<file path="src/rtl/tdc_event_collector_if.sv">
// Capture-side and FWFT readout signals of the TDC event collector.
// master drives captures and iReady; slave is the collector.
interface tdc_event_collector_if #(
    parameter int N_CH       = 4,
    parameter int DATA_W     = 32,
    parameter int TS_W       = 16,
    parameter int FIFO_DEPTH = 16
);
    localparam int CH_W  = $clog2(N_CH) + 1;
    localparam int OUT_W = TS_W + CH_W + DATA_W;
    localparam int CNT_W = $clog2(FIFO_DEPTH) + 1;

    logic                     iEnable;
    logic [N_CH-1:0]          iDone;
    logic [N_CH*DATA_W-1:0]   iTDC;
    logic                     iReady;
    logic                     iClearErr;
    logic [OUT_W-1:0]         oData;
    logic                     oValid;
    logic [CNT_W-1:0]         oCount;
    logic [N_CH-1:0]          oLost;
    logic                     oOverflow;

    modport slave (
        input  iEnable, iDone, iTDC, iReady, iClearErr,
        output oData, oValid, oCount, oLost, oOverflow
    );

    modport master (
        output iEnable, iDone, iTDC, iReady, iClearErr,
        input  oData, oValid, oCount, oLost, oOverflow
    );
endinterface

</file>
<file path="src/rtl/tdc_event_collector.sv">
// Multi-channel TDC readout: per-channel hold, round-robin arbiter, FWFT FIFO.
// Optional epoch markers on timestamp wrap: TDC_EPOCH_MARK_EN.
module tdc_event_collector #(
    parameter int N_CH       = 4,
    parameter int DATA_W     = 32,
    parameter int TS_W       = 16,
    parameter int FIFO_DEPTH = 16
) (
    input logic                clk0,
    input logic                iRst,
    tdc_event_collector_if.slave bus
);
    localparam int IDX_W = $clog2(N_CH);
    localparam int CH_W  = IDX_W + 1;
    localparam int OUT_W = TS_W + CH_W + DATA_W;
    localparam int AW    = $clog2(FIFO_DEPTH);
    localparam int CNT_W = AW + 1;

    logic [TS_W-1:0]  ts;
    logic [N_CH-1:0]  pend;
    logic [N_CH-1:0]  cap;
    logic [N_CH-1:0]  gnt_vec;
    logic [N_CH-1:0]  lost;
    logic [OUT_W-1:0] hold [N_CH];
    logic [IDX_W-1:0] rr;
    logic [IDX_W-1:0] gnt_idx;
    logic [IDX_W-1:0] cand;
    logic             gnt_any;
    logic             full;
    logic             grant;
    logic             epoch;
    logic             wr_en;
    logic             rd_en;
    logic [OUT_W-1:0] wr_data;
    logic [OUT_W-1:0] marker;
    logic [OUT_W-1:0] mem [FIFO_DEPTH];
    logic [AW-1:0]    wptr;
    logic [AW-1:0]    rptr;
    logic [CNT_W-1:0] count;

    assign cap    = bus.iDone & {N_CH{bus.iEnable}};
    assign full   = (count == CNT_W'(FIFO_DEPTH));
    assign marker = {{TS_W{1'b0}}, {CH_W{1'b1}}, {DATA_W{1'b0}}};

`ifdef TDC_EPOCH_MARK_EN
    logic ovf;

    // The edge that wraps ts to zero carries the marker
    assign epoch         = &ts;
    assign bus.oOverflow = ovf;

    always_ff @(posedge clk0 or posedge iRst) begin
        if (iRst) begin
            ovf <= 1'b0;
        end else begin
            ovf <= (ovf & ~bus.iClearErr) | (epoch & full);
        end
    end
`else
    assign epoch         = 1'b0;
    assign bus.oOverflow = 1'b0;
`endif

    // Search starts one past the last granted channel
    always_comb begin
        gnt_any = 1'b0;
        gnt_idx = '0;
        cand    = '0;
        for (int i = 1; i <= N_CH; i++) begin
            cand = IDX_W'((int'(rr) + i) % N_CH);
            if (!gnt_any && pend[cand]) begin
                gnt_any = 1'b1;
                gnt_idx = cand;
            end
        end
    end

    assign grant   = gnt_any && !full && !epoch;
    assign wr_en   = grant || (epoch && !full);
    assign wr_data = epoch ? marker : hold[gnt_idx];
    assign rd_en   = bus.oValid && bus.iReady;

    always_comb begin
        gnt_vec = '0;
        if (grant) gnt_vec[gnt_idx] = 1'b1;
    end

    always_ff @(posedge clk0 or posedge iRst) begin
        if (iRst) begin
            ts    <= '0;
            pend  <= '0;
            lost  <= '0;
            rr    <= IDX_W'(N_CH - 1);
            wptr  <= '0;
            rptr  <= '0;
            count <= '0;
        end else begin
            ts    <= ts + TS_W'(1);
            pend  <= cap | (pend & ~gnt_vec);
            lost  <= (bus.iClearErr ? '0 : lost) | (cap & pend & ~gnt_vec);
            if (grant) rr <= gnt_idx;
            if (wr_en) wptr <= wptr + AW'(1);
            if (rd_en) rptr <= rptr + AW'(1);
            count <= count + CNT_W'(wr_en) - CNT_W'(rd_en);
        end
    end

    always_ff @(posedge clk0 or posedge iRst) begin
        if (iRst) begin
            for (int k = 0; k < N_CH; k++) hold[k] <= '0;
        end else begin
            for (int k = 0; k < N_CH; k++) begin
                if (cap[k]) begin
                    hold[k] <= {ts, 1'b0, IDX_W'(k),
                                bus.iTDC[k*DATA_W +: DATA_W]};
                end
            end
        end
    end

    always_ff @(posedge clk0) begin
        if (wr_en) mem[wptr] <= wr_data;
    end

    assign bus.oValid = (count != '0);
    assign bus.oData  = bus.oValid ? mem[rptr] : '0;
    assign bus.oCount = count;
    assign bus.oLost  = lost;
endmodule

</file>
<file path="src/flat_wrapper.sv">
// flat-port wrapper written by rule: the top's interface ports become plain ports
module tdc_event_collector_flat 
#(
    parameter int N_CH       = 4,
    parameter int DATA_W     = 32,
    parameter int TS_W       = 16,
    parameter int FIFO_DEPTH = 16
)
  (clk0, iRst, bus_iEnable, bus_iDone, bus_iTDC, bus_iReady, bus_iClearErr, bus_oData, bus_oValid, bus_oCount, bus_oLost, bus_oOverflow);
  tdc_event_collector_if #(.N_CH(N_CH), .DATA_W(DATA_W), .TS_W(TS_W), .FIFO_DEPTH(FIFO_DEPTH)) bus_i ();
  input logic clk0;
  input logic iRst;
  input wire logic [$bits(bus_i.iEnable)-1:0] bus_iEnable;
  input wire logic [$bits(bus_i.iDone)-1:0] bus_iDone;
  input wire logic [$bits(bus_i.iTDC)-1:0] bus_iTDC;
  input wire logic [$bits(bus_i.iReady)-1:0] bus_iReady;
  input wire logic [$bits(bus_i.iClearErr)-1:0] bus_iClearErr;
  output wire logic [$bits(bus_i.oData)-1:0] bus_oData;
  output wire logic [$bits(bus_i.oValid)-1:0] bus_oValid;
  output wire logic [$bits(bus_i.oCount)-1:0] bus_oCount;
  output wire logic [$bits(bus_i.oLost)-1:0] bus_oLost;
  output wire logic [$bits(bus_i.oOverflow)-1:0] bus_oOverflow;
  assign bus_i.iEnable = bus_iEnable;
  assign bus_i.iDone = bus_iDone;
  assign bus_i.iTDC = bus_iTDC;
  assign bus_i.iReady = bus_iReady;
  assign bus_i.iClearErr = bus_iClearErr;
  assign bus_oData = bus_i.oData;
  assign bus_oValid = bus_i.oValid;
  assign bus_oCount = bus_i.oCount;
  assign bus_oLost = bus_i.oLost;
  assign bus_oOverflow = bus_i.oOverflow;
  tdc_event_collector #(.N_CH(N_CH), .DATA_W(DATA_W), .TS_W(TS_W), .FIFO_DEPTH(FIFO_DEPTH)) u_core (.clk0(clk0), .iRst(iRst), .bus(bus_i));
endmodule
</file>
<file path="config.mk">
export PLATFORM = asap7
export DESIGN_NAME = tdc_event_collector_flat
export DESIGN_NICKNAME = d
export VERILOG_FILES = /design/src/rtl/tdc_event_collector_if.sv /design/src/rtl/tdc_event_collector.sv /design/src/flat_wrapper.sv
export SDC_FILE = /design/constraint.sdc
export NUM_CORES = 1
export LEC_CHECK = 0
export BUFFER_PORTS_ARGS = -buffer_cell BUFx2_ASAP7_75t_R
export CELL_PAD_IN_SITES_DETAIL_PLACEMENT = 0
export CELL_PAD_IN_SITES_GLOBAL_PLACEMENT = 2
export CORE_MARGIN = 1
export CORE_UTILIZATION = 39
export CORNER = BC
export DETAILED_ROUTE_END_ITERATION = 16
export PLACE_DENSITY_LB_ADDON = 0.1
export SLEW_MARGIN = 20
export SYNTH_ARGS = -nofsm -noshare
export SYNTH_HDL_FRONTEND = slang
export SYNTH_SLANG_ARGS = --single-unit
</file>
<file path="constraint.sdc">
# times in ps, capacitances in fF
create_clock -name clk0 -period 690 [get_ports clk0]
set_input_delay 69 -clock clk0 [delete_from_list [all_inputs] [get_ports clk0]]
set_output_delay 69 -clock clk0 [all_outputs]
set_load 3 [all_outputs]
</file>
==> qor.txt, run 1 <==
top-count cell post-synth -> DFFHQNx1
Vias/cell -> 9.778
CTS sink cnt -> 1034
Final Max Slew Viols -> 0
clock-pin slew on the worst setup and hold paths -> 13 ps
Critical Path Source Type -> flip-flop
final worst path period share -> 75.26%
final HPWL from detailed placement -> 12340 um
Num CTS Buffers -> 56
setup TNS -> 0 ps
core area -> 0.001855 sq mm
Detailed Routing Iterations Pass 1 -> 4
CTS tree -> built
Die Y -> 45.24 um
root buffer cell -> BUFx16f
cell taking the most area after synthesis -> DFFHQNx1
Die ar. -> 0.002046 sq mm
# port buffers -> 196
routability cong. -> 0.5492
# setup viols final -> 0
Routed WL -> 23040 um
Post-DP Area -> 727.6 sq um
GRT Overall Usage -> 12.85%
Final Hold Viols -> 0
DRT antenna net count -> 0
fin nets -> 5366
deepest clock path buffer count -> 3
dpl cells -> 5414
Synth cell types -> 32
CP arrival -> 450 ps
pre-CTS setup slack -> 231.9 ps
Top Layer Used -> M6
Worst Path Required -> 621 ps
outcome -> complete, no violations
DRC -> 0
Post-Synthesis Cells -> 5154
Synth warnings -> 1
worst setup margin -> 170.7 ps
largest net degree at the start of global routing -> 116
grt ovf -> 0
Die X -> 45.24 um
Final Instance Area -> 770.5 sq um
Mapped Area -> 729.1 sq um
PostCTS Resize Cnt -> 0
routed wl M4 -> 2402 um
Vias -> 55.44k
number of global-route vias before repair -> 44.80k
Core Rows -> 159
RSZ-0062 raised after global routing -> false
syn avg cell area -> 0.1415 sq um
Peak VDD IR -> 5.384 mV
FFs w/ async S/R, synth -> 22.63%
Initial Utilization -> 39.31%
Worst slew margin -> 18.30%
Fmax -> 1.926 GHz
H-tree Lvls -> 2
Max-Cap Viols -> 0
Yosys reg bits -> 1034
Clock Skew -> 10.04 ps
Crit. End Element -> output port
worst skew pair latency -> 79 ps
WL M3 -> 10380 um
Area Overhead vs Synth -> 5.669%
maximum net fanout on the critical path -> 109
top cells by count, synth -> DFFHQNx1 (800), INVx1 (799), OA222x2 (768)
pwr/cell area -> 17910 mW/mm^2
n_diodes -> 0
M2 Wirelength -> 9875 um
minimum clock period -> 519.3 ps
IO Pins -> 199
DRC marker count from the first detailed-route iteration -> 1684
post-synthesis sequential area ratio -> 44.16%
Hold WS -> 11.91 ps
fraction of layout cells with a size suffix above 1 -> 38.85%
ys flop type -> DFFHQNx1
critical path type -> flip-flop to output port
post-DR wirelength/cell -> 4.064 um
leakage -> 0.4140 uW
largest cells by area after synthesis -> DFFHQNx1 (32%), OA222x2 (18%), DFFASRHQNx1 (12%)
worst hold path class -> input port to async pin
first-pass GRT wire length -> 31610 um
Slew @ Worst Pin -> 261.4 ps
non-filler cells, final -> 5670
top cell type's share of synthesized area -> 31.99%
-- worst max-delay path: stages, from the launching register on --
cell,delay [ps]
DFFASRHQNx1,102
BUFx6f,45
OA211x2,62
OR3x1,21
AND3x1,13
OA21x2,19
BUFx2,18
-- sequential cells by signal, indices dropped and copies added (netlist names) --
signal,cells
u_core.mem,800
u_core.pend,4
u_core.bus.oLost,4
u_core.wptr,4
u_core.rptr,4
u_core.bus.oCount,5
u_core.rr,2
u_core.ts,16
u_core.hold,195
-- per-stage QoR --
step	total power [uW]	util (%)
after floorplan	10540	-
after CTS	13750	41.44
after global placement	11660	39.23
after global routing	14190	41.54
after detailed placement	11670	39.23
final	13800	41.54
-- path summary, 6_finish.rpt --
kind / from / to / slack (ps) / cells after the start
max in group asynchronous: iRst / u_core.hold[47] / 583 / 4
setup / recovery: u_core.rptr[0] / bus_oData[16] / 171 / 6
hold / removal: iRst / u_core.hold[128] / 12 / 3
min in group clk0: bus_iTDC[63] / u_core.hold[133] / 15 / 3
hold reg to reg: u_core.mem[12][33] / u_core.mem[12][33] / 35 / 1
setup reg to reg: u_core.bus.oCount[3] / u_core.mem[2][21] / 214 / 5
-- cells in the final DEF, fill, tap and decap left out, types with 2 or more instances in the layout --
cell / synthesis / final
AND2x2: 114 / 114
AND3x1: 174 / 165
AND3x2: 0 / 9
AND4x1: 9 / 3
AND4x2: 0 / 6
AO21x1: 32 / 32
AO22x1: 2 / 2
AOI21x1: 162 / 162
AOI221x1: 2 / 2
BUFx12: 0 / 6
BUFx16f: 0 / 11
BUFx2: 586 / 353
BUFx24: 0 / 53
BUFx3: 30 / 32
BUFx4f: 1 / 12
BUFx6f: 2 / 19
BUFx8: 0 / 3
DFFASRHQNx1: 234 / 234
DFFHQNx1: 800 / 800
INVx1: 799 / 796
INVx3: 0 / 10
INVx5: 0 / 3
NAND2x1: 570 / 533
NAND2x2: 0 / 37
NOR2x1: 23 / 23
OA211x2: 398 / 398
OA21x2: 183 / 183
OA222x2: 768 / 768
OAI21x1: 9 / 9
OAI22x1: 20 / 20
OR2x2: 3 / 3
OR3x1: 200 / 200
OR4x1: 5 / 5
TIEHIx1: 1 / 234
TIELOx1: 1 / 2
XNOR2x2: 12 / 12
XOR2x2: 10 / 10
-- power breakdown --
| group | internal, uW | switching [uW] | leakage [uW] |
|---|---|---|---|
| logic | 3270 | 3980 | 0.241 |
| clock network | 1240 | 863 | 0.0300 |
| registers | 3920 | 521 | 0.143 |
-- routing by layer --
layer | up-vias | global-route usage (%)
M7 | - | 0
M6 | 0 | 0
M5 | 4 | 1.628
M4 | 283 | 3.150
M3 | 3926 | 24.19
M2 | 32520 | 34.10
M1 | 18710 | -
-- cells by family (layout without fill, tap and decap cells) --
| kind of cell | count (synthesis) | in the layout | share of synthesized area, % |
|---|---|---|---|
| compound gates | 1578 | 1578 | 31.01 |
| buf+inv | 1418 | 1302 | 11.07 |
| simple gates | 1099 | 1099 | 13.24 |
| flops | 1034 | 1034 | 44.16 |
| xor+xnor | 22 | 22 | 0.4839 |
| other cells | 2 | 236 | 0.01200 |
| fa+ha+maj | 1 | 1 | 0.02800 |
-- final cells by class --
cell class,instances,area [sq um]
inverters,799,35.05
flip-flops and latches,1034,322.0
well taps,398,11.61
repair buffers,401,32.57
clock buffers,88,28.77
clock inverters,14,1.414
fillers,9038,1084
multi-input cells,2700,328.7
tie cells,236,10.32
-- what timing repair did --
item	CTS	global route
hold buffers	147	1
setup buffers	0	0
hold endpoints to repair	132	12
setup endpoints to repair	0	0
No activity file was read; power rests on OpenSTA's default activity.
==> run 2: changes to the inputs <==
CORE_UTILIZATION = 43   (was 39)
clock period = 520 ps   (was 690 ps; I/O delays follow)
==> qor.txt, run 2 (synthesized netlist as in run 1, its figures left out) <==
max reg flops -> 800 (unchanged)
Max-Cap Viols -> 0 (unchanged)
routability cong. -> 0.5635 (+2.6%)
Peak VDD IR -> 9.102 mV (+69%)
Routed WL -> 23060 um (about the same)
minimum clock period -> 456.6 ps
core area -> 0.001689 sq mm (-8.9%)
final worst path period share -> 87.81%
Core Rows -> 152 (-4.4%)
largest net degree at the start of global routing -> 110 (-5.2%)
Initial Utilization -> 43.18% (+3.9 points)
commonest non-fill, non-tap cell in the layout -> DFFHQNx1
Num CTS Buffers -> 56 (unchanged)
GRT Overall Usage -> 14.21% (+1.4 points)
worst skew pair latency -> 91 ps (+12 ps)
CTS sink cnt -> 1034 (unchanged)
R2R Setup Slk -> 86 ps (-128 ps)
Worst slew margin -> 23.87% (+5.6 points)
DRC marker count from the first detailed-route iteration -> 1777 (+5.5%)
# port buffers -> 196 (unchanged)
IO Pins -> 199 (unchanged)
delay-heaviest family, CP -> buffers and inverters
fin nets -> 5652 (+5.3%)
Area Overhead vs Synth -> 7.781%
Fmax -> 2.190 GHz
final HPWL from detailed placement -> 12780 um (+3.5%)
post-DR wirelength/cell -> 3.880 um (-4.5%)
M2 Wirelength -> 9410 um (-4.7%)
Setup Fix Bufs, Post-CTS -> 0 (unchanged)
most flop-heavy register -> u_core.mem
Vias/cell -> 9.683 (-0.97%)
Crit. End Element -> output port
setup TNS -> 0 ps (unchanged)
Final Max Slew Viols -> 0 (unchanged)
outcome -> complete, no violations
dpl cells -> 5431 (+0.31%)
maximum net fanout on the critical path -> 74 (-32%)
WL M3 -> 10620 um (+2.4%)
PostCTS Resize Cnt -> 0 (unchanged)
worst hold path class -> input port to async pin
deepest clock path buffer count -> 3 (unchanged)
reg2reg end -> u_core.mem[4][18]
worst setup margin -> 63.40 ps (-107.3 ps)
n_diodes -> 0 (unchanged)
number of global-route vias before repair -> 47.54k (+6.1%)
most frequent cells in the layout -> DFFHQNx1 (800), INVx1 (797), OA222x2 (768)
non-filler cells, final -> 5943 (+4.8%)
critical path type -> flip-flop to output port
Critical Path Source Type -> flip-flop
pwr/cell area -> 22960 mW/mm^2 (+28%)
# setup viols final -> 0 (unchanged)
overall power -> 18040 uW (+31%)
Final Hold Viols -> 0 (unchanged)
worst r2r src -> u_core.bus.oCount[3]
root buffer cell -> BUFx8
first-pass GRT wire length -> 32040 um (+1.4%)
FILL cells -> 8363 (-7.5%)
slowest cell delay on critical path -> 63 ps (-39 ps)
CTS tree -> built
pre-CTS setup slack -> 119.8 ps (-112.2 ps)
grt ovf -> 0 (unchanged)
Vias -> 57.55k (+3.8%)
RSZ-0062 raised after global routing -> false
Reg2Reg Depth -> 6 (+1)
H-tree Lvls -> 2 (unchanged)
Regs by FF count -> u_core.mem (800), u_core.hold (195), u_core.ts (16)
Hold WS -> 7.956 ps (-3.952 ps)
clock-pin slew on the worst setup and hold paths -> 18 ps (+5 ps)
Die Y -> 43.18 um (-4.6%)
CP cell instances -> BUFx6f > BUFx6f > BUFx16f > OA211x2 > OR3x1 > AND3x1 > OA21x2 > BUFx2
Worst Path Required -> 468 ps (-153 ps)
routed wl M4 -> 2726 um (+13%)
DRT antenna net count -> 0 (unchanged)
Worst Path Buf+Inv -> 4 (+2)
fraction of layout cells with a size suffix above 1 -> 42.00% (+3.2 points)
Die X -> 43.18 um (-4.6%)
Clock Skew -> 13.54 ps (+3.497 ps)
DRC -> 0 (unchanged)
Slew @ Worst Pin -> 243.6 ps (-17.80 ps)
Most common cell on crit path -> BUFx6f
slowest CP cell -> DFFASRHQNx1
CP arrival -> 405 ps (-46 ps)
Die ar. -> 0.001864 sq mm (-8.9%)
Detailed Routing Iterations Pass 1 -> 5 (+1)
CP startpoint -> u_core.rptr[0]
Post-CTS Hold Fix Bufs -> 403 (+170%)
leakage -> 0.4236 uW (+2.3%)
run 2: cell types whose count changed in the layout (fill, tap and decap cells not counted), moves of 2 or more:
| cell | change |
|---|---|
| BUFx12 | +6 |
| BUFx24 | -49 |
| BUFx4f | -4 |
| INVx5 | -2 |
| INVx8 | +2 |
| BUFx2 | +254 |
| BUFx6f | +6 |
| BUFx3 | +27 |
| BUFx8 | +3 |
| BUFx16f | +43 |
| INVx3 | -2 |
| INVx2 | +4 |
run 2: area by class of cell:
type / instances / area [sq um] / area share, %
tap: 381 / 11.11 / 1.414
tie: 236 / 10.32 / 1.314
sequential: 1034 / 322.0 / 40.97
timing repair buffer: 687 / 53.63 / 6.824
clock buffer: 89 / 23.39 / 2.976
inverter: 799 / 35.08 / 4.464
multi-input combinational: 2700 / 328.7 / 41.82
clock inverter: 17 / 1.662 / 0.2115
run 2: worst max path at each step:
stage | to | slack, ps | cells after the start
final | bus_oData[22] | 63 | 8
after CTS | bus_oData[21] | 80 | 7
after global placement | u_core.mem[6][9] | 125 | 6
after detailed placement | u_core.mem[6][9] | 120 | 6
after floorplan | u_core.rr[0] | 161 | 1
after global routing | bus_oData[22] | 50 | 8
run 2: through the flow:
step           util [%]  instance area (sq um)
6_report          46.54                  785.8
3_5_place_dp      43.27                  730.7
5_1_grt           46.54                  785.8
4_1_cts           46.49                  785.1
2_1_floorplan         -                  739.4
3_3_place_gp      43.27                  730.7
run 2: where the power goes:
group	total (uW)	internal, uW	switching [uW]
Combinational	9700	4350	5350
Sequential	5900	5200	697
Clock	2440	1290	1150
run 2: tightest hold or removal path, cell delays in order:
cell and delay (ps):
BUFx2 10, BUFx2 12, BUFx2 12, BUFx2 15, INVx5 21
run 2: metal layers:
metal | share of wire (%) | GRT usage, %
M6 | 0 | 0
M5 | 1.3 | 1.314
M7 | 0 | 0
M2 | 41 | 36.63
M3 | 46 | 27.53
M4 | 12 | 4.171
==> run 3: changes to the inputs <==
CELL_PAD_IN_SITES_GLOBAL_PLACEMENT = 1   (was 2)
CORE_UTILIZATION = 51   (was 43)
CTS_CLUSTER_SIZE = 8   (was not set)
==> qor.txt, run 3 (synthesized netlist as in run 1, its figures left out) <==
Clock Skew -> 12.50 ps (-1.043 ps)
pwr/cell area -> 24130 mW/mm^2 (+5.1%)
grt ovf -> 0 (unchanged)
Vias -> 58.06k (+0.89%)
M2 Wirelength -> 7971 um (-15%)
FILL cells -> 6774 (-19%)
final worst path period share -> 95.77% (+8.0 points)
critical path type -> flip-flop to output port
Initial Utilization -> 51.47% (+8.3 points)
Final Hold Viols -> 0 (unchanged)
DRT antenna net count -> 0 (unchanged)
Hold WS -> 7.494 ps (-0.4612 ps)
Final Max Slew Viols -> 0 (unchanged)
Peak VDD IR -> 9.347 mV (+2.7%)
worst skew pair latency -> 95 ps (+4 ps)
R2R Setup Slk -> 77 ps (-10 ps)
IO Pins -> 199 (unchanged)
WL M3 -> 9726 um (-8.5%)
Die ar. -> 0.001585 sq mm (-15%)
outcome -> complete, no violations
Fmax -> 2.008 GHz (-8.3%)
# setup viols final -> 0 (unchanged)
most frequent cells in the layout -> DFFHQNx1 (800), INVx1 (795), OA222x2 (768)
clock-pin slew on the worst setup and hold paths -> 8 ps (-11 ps)
leakage -> 0.4542 uW (+7.2%)
first-pass GRT wire length -> 30590 um (-4.5%)
CTS tree -> built
Area Overhead vs Synth -> 12.12%
Die Y -> 39.81 um (-7.8%)
CP arrival -> 446 ps (+41 ps)
Num CTS Buffers -> 147 (+160%)
DRC -> 0 (unchanged)
most flop-heavy register -> u_core.mem
Top Layer Used -> M6
Setup Fix Bufs, Post-CTS -> 0 (unchanged)
deepest clock path buffer count -> 3 (unchanged)
Critical Path Source Type -> flip-flop
final cell utilization of the core -> 57.71% (+11 points)
RSZ-0062 raised after global routing -> false
PostCTS Resize Cnt -> 0 (unchanged)
CTS sink cnt -> 1034 (unchanged)
Core Rows -> 139 (-8.6%)
Vias/cell -> 9.574 (-1.1%)
# port buffers -> 196 (unchanged)
routed wl M4 -> 3459 um (+27%)
post-DR wirelength/cell -> 3.559 um (-8.3%)
Worst slew margin -> 26.96% (+3.1 points)
GRT Overall Usage -> 15.78% (+1.6 points)
Slew @ Worst Pin -> 233.7 ps (-9.904 ps)
Routed WL -> 21580 um (-6.4%)
Max-Cap Viols -> 0 (unchanged)
maximum net fanout on the critical path -> 75 (+1.4%)
final HPWL from detailed placement -> 11980 um (-6.2%)
Regs by FF count -> u_core.mem (800), u_core.hold (195), u_core.ts (16)
largest net degree at the start of global routing -> 110 (unchanged)
pre-CTS setup slack -> 129.4 ps (+9.632 ps)
fraction of layout cells with a size suffix above 1 -> 43.60% (+1.6 points)
DRC marker count from the first detailed-route iteration -> 1820 (+2.4%)
H-tree Lvls -> 4 (+2)
worst setup margin -> 21.99 ps (-41.41 ps)
worst hold path class -> input port to async pin
n_diodes -> 0 (unchanged)
dpl cells -> 5405 (-0.48%)
max reg flops -> 800 (unchanged)
commonest non-fill, non-tap cell in the layout -> DFFHQNx1
root buffer cell -> BUFx8
Die X -> 39.81 um (-7.8%)
Crit. End Element -> output port
non-filler cells, final -> 6064 (+2.0%)
routability cong. -> 0.5844 (+3.7%)
Worst Path Required -> 468 ps (about the same)
fin nets -> 5813 (+2.8%)
setup TNS -> 0 ps (unchanged)
minimum clock period -> 498.0 ps (+41.41 ps)
core area -> 0.001417 sq mm (-16%)
Detailed Routing Iterations Pass 1 -> 5 (unchanged)
number of global-route vias before repair -> 48.32k (+1.6%)
==> run 3: cell types whose count changed in the layout (fill, tap and decap cells not counted), sizes merged <==
cell	delta
INV	-9
CKINVDC	+3
BUF	+160
==> run 3: worst paths after layout <==
kind	endpoint	from	cells after the start
max	bus_oData[32]	u_core.rptr[0]	9
min	u_core.hold[116]	iRst	5
max reg2reg	u_core.mem[5][12]	u_core.bus.oCount[3]	6
min reg2reg	u_core.mem[14][33]	u_core.mem[14][33]	1
max in group asynchronous	u_core.hold[95]	iRst	6
min in group clk0	u_core.hold[171]	bus_iTDC[18]	5
==> run 3: timing repair <==
| item | 4_1_cts | 5_1_grt |
|---|---|---|
| endpoints found under the hold margin | 258 | 0 |
| hold buffers | 469 | 0 |
| endpoints found under the setup margin | 0 | 0 |
==> run 3: report_power, final <==
part / internal (uW) / switching [uW]
clock network: 2710 / 1450
logic: 4350 / 5260
registers: 5250 / 701
==> run 3: metal layers <==
layer  vias up  track usage, %
M1       19600               -
M2       32620           39.52
M3        5380           29.69
M4         450           6.248
M5           8           2.341
M6           0               0
M7           -               0
==> run 3: through the flow <==
step	total power (uW)	area, sq um
6_report	19730	817.5
5_1_grt	20170	817.5
4_1_cts	19550	817.5
3_5_place_dp	15310	730.4
3_3_place_gp	15290	730.4
2_1_floorplan	13970	739.4
==> run 3: worst max-delay path, cell delays in order (launching register included) <==
cell and delay, ps:
DFFASRHQNx1 86, BUFx3 42, BUFx24 28, AND2x2 40
AO21x1 16, OA21x2 18, OAI21x1 6, OA211x2 21
OA21x2 15, BUFx2 17
==> run 3: final cells by class <==
type                            count  area [sq um]  area share, %
Clock buffer                      179         50.33          6.157
Clock inverter                     11         2.610         0.3192
Inverter                          799         35.08          4.291
Multi-Input combinational cell   2700         328.7          40.21
Sequential cell                  1034         322.0          39.39
Tap cell                          348         10.15          1.241
Tie cell                          236         10.32          1.263
Timing Repair Buffer              757         58.33          7.136
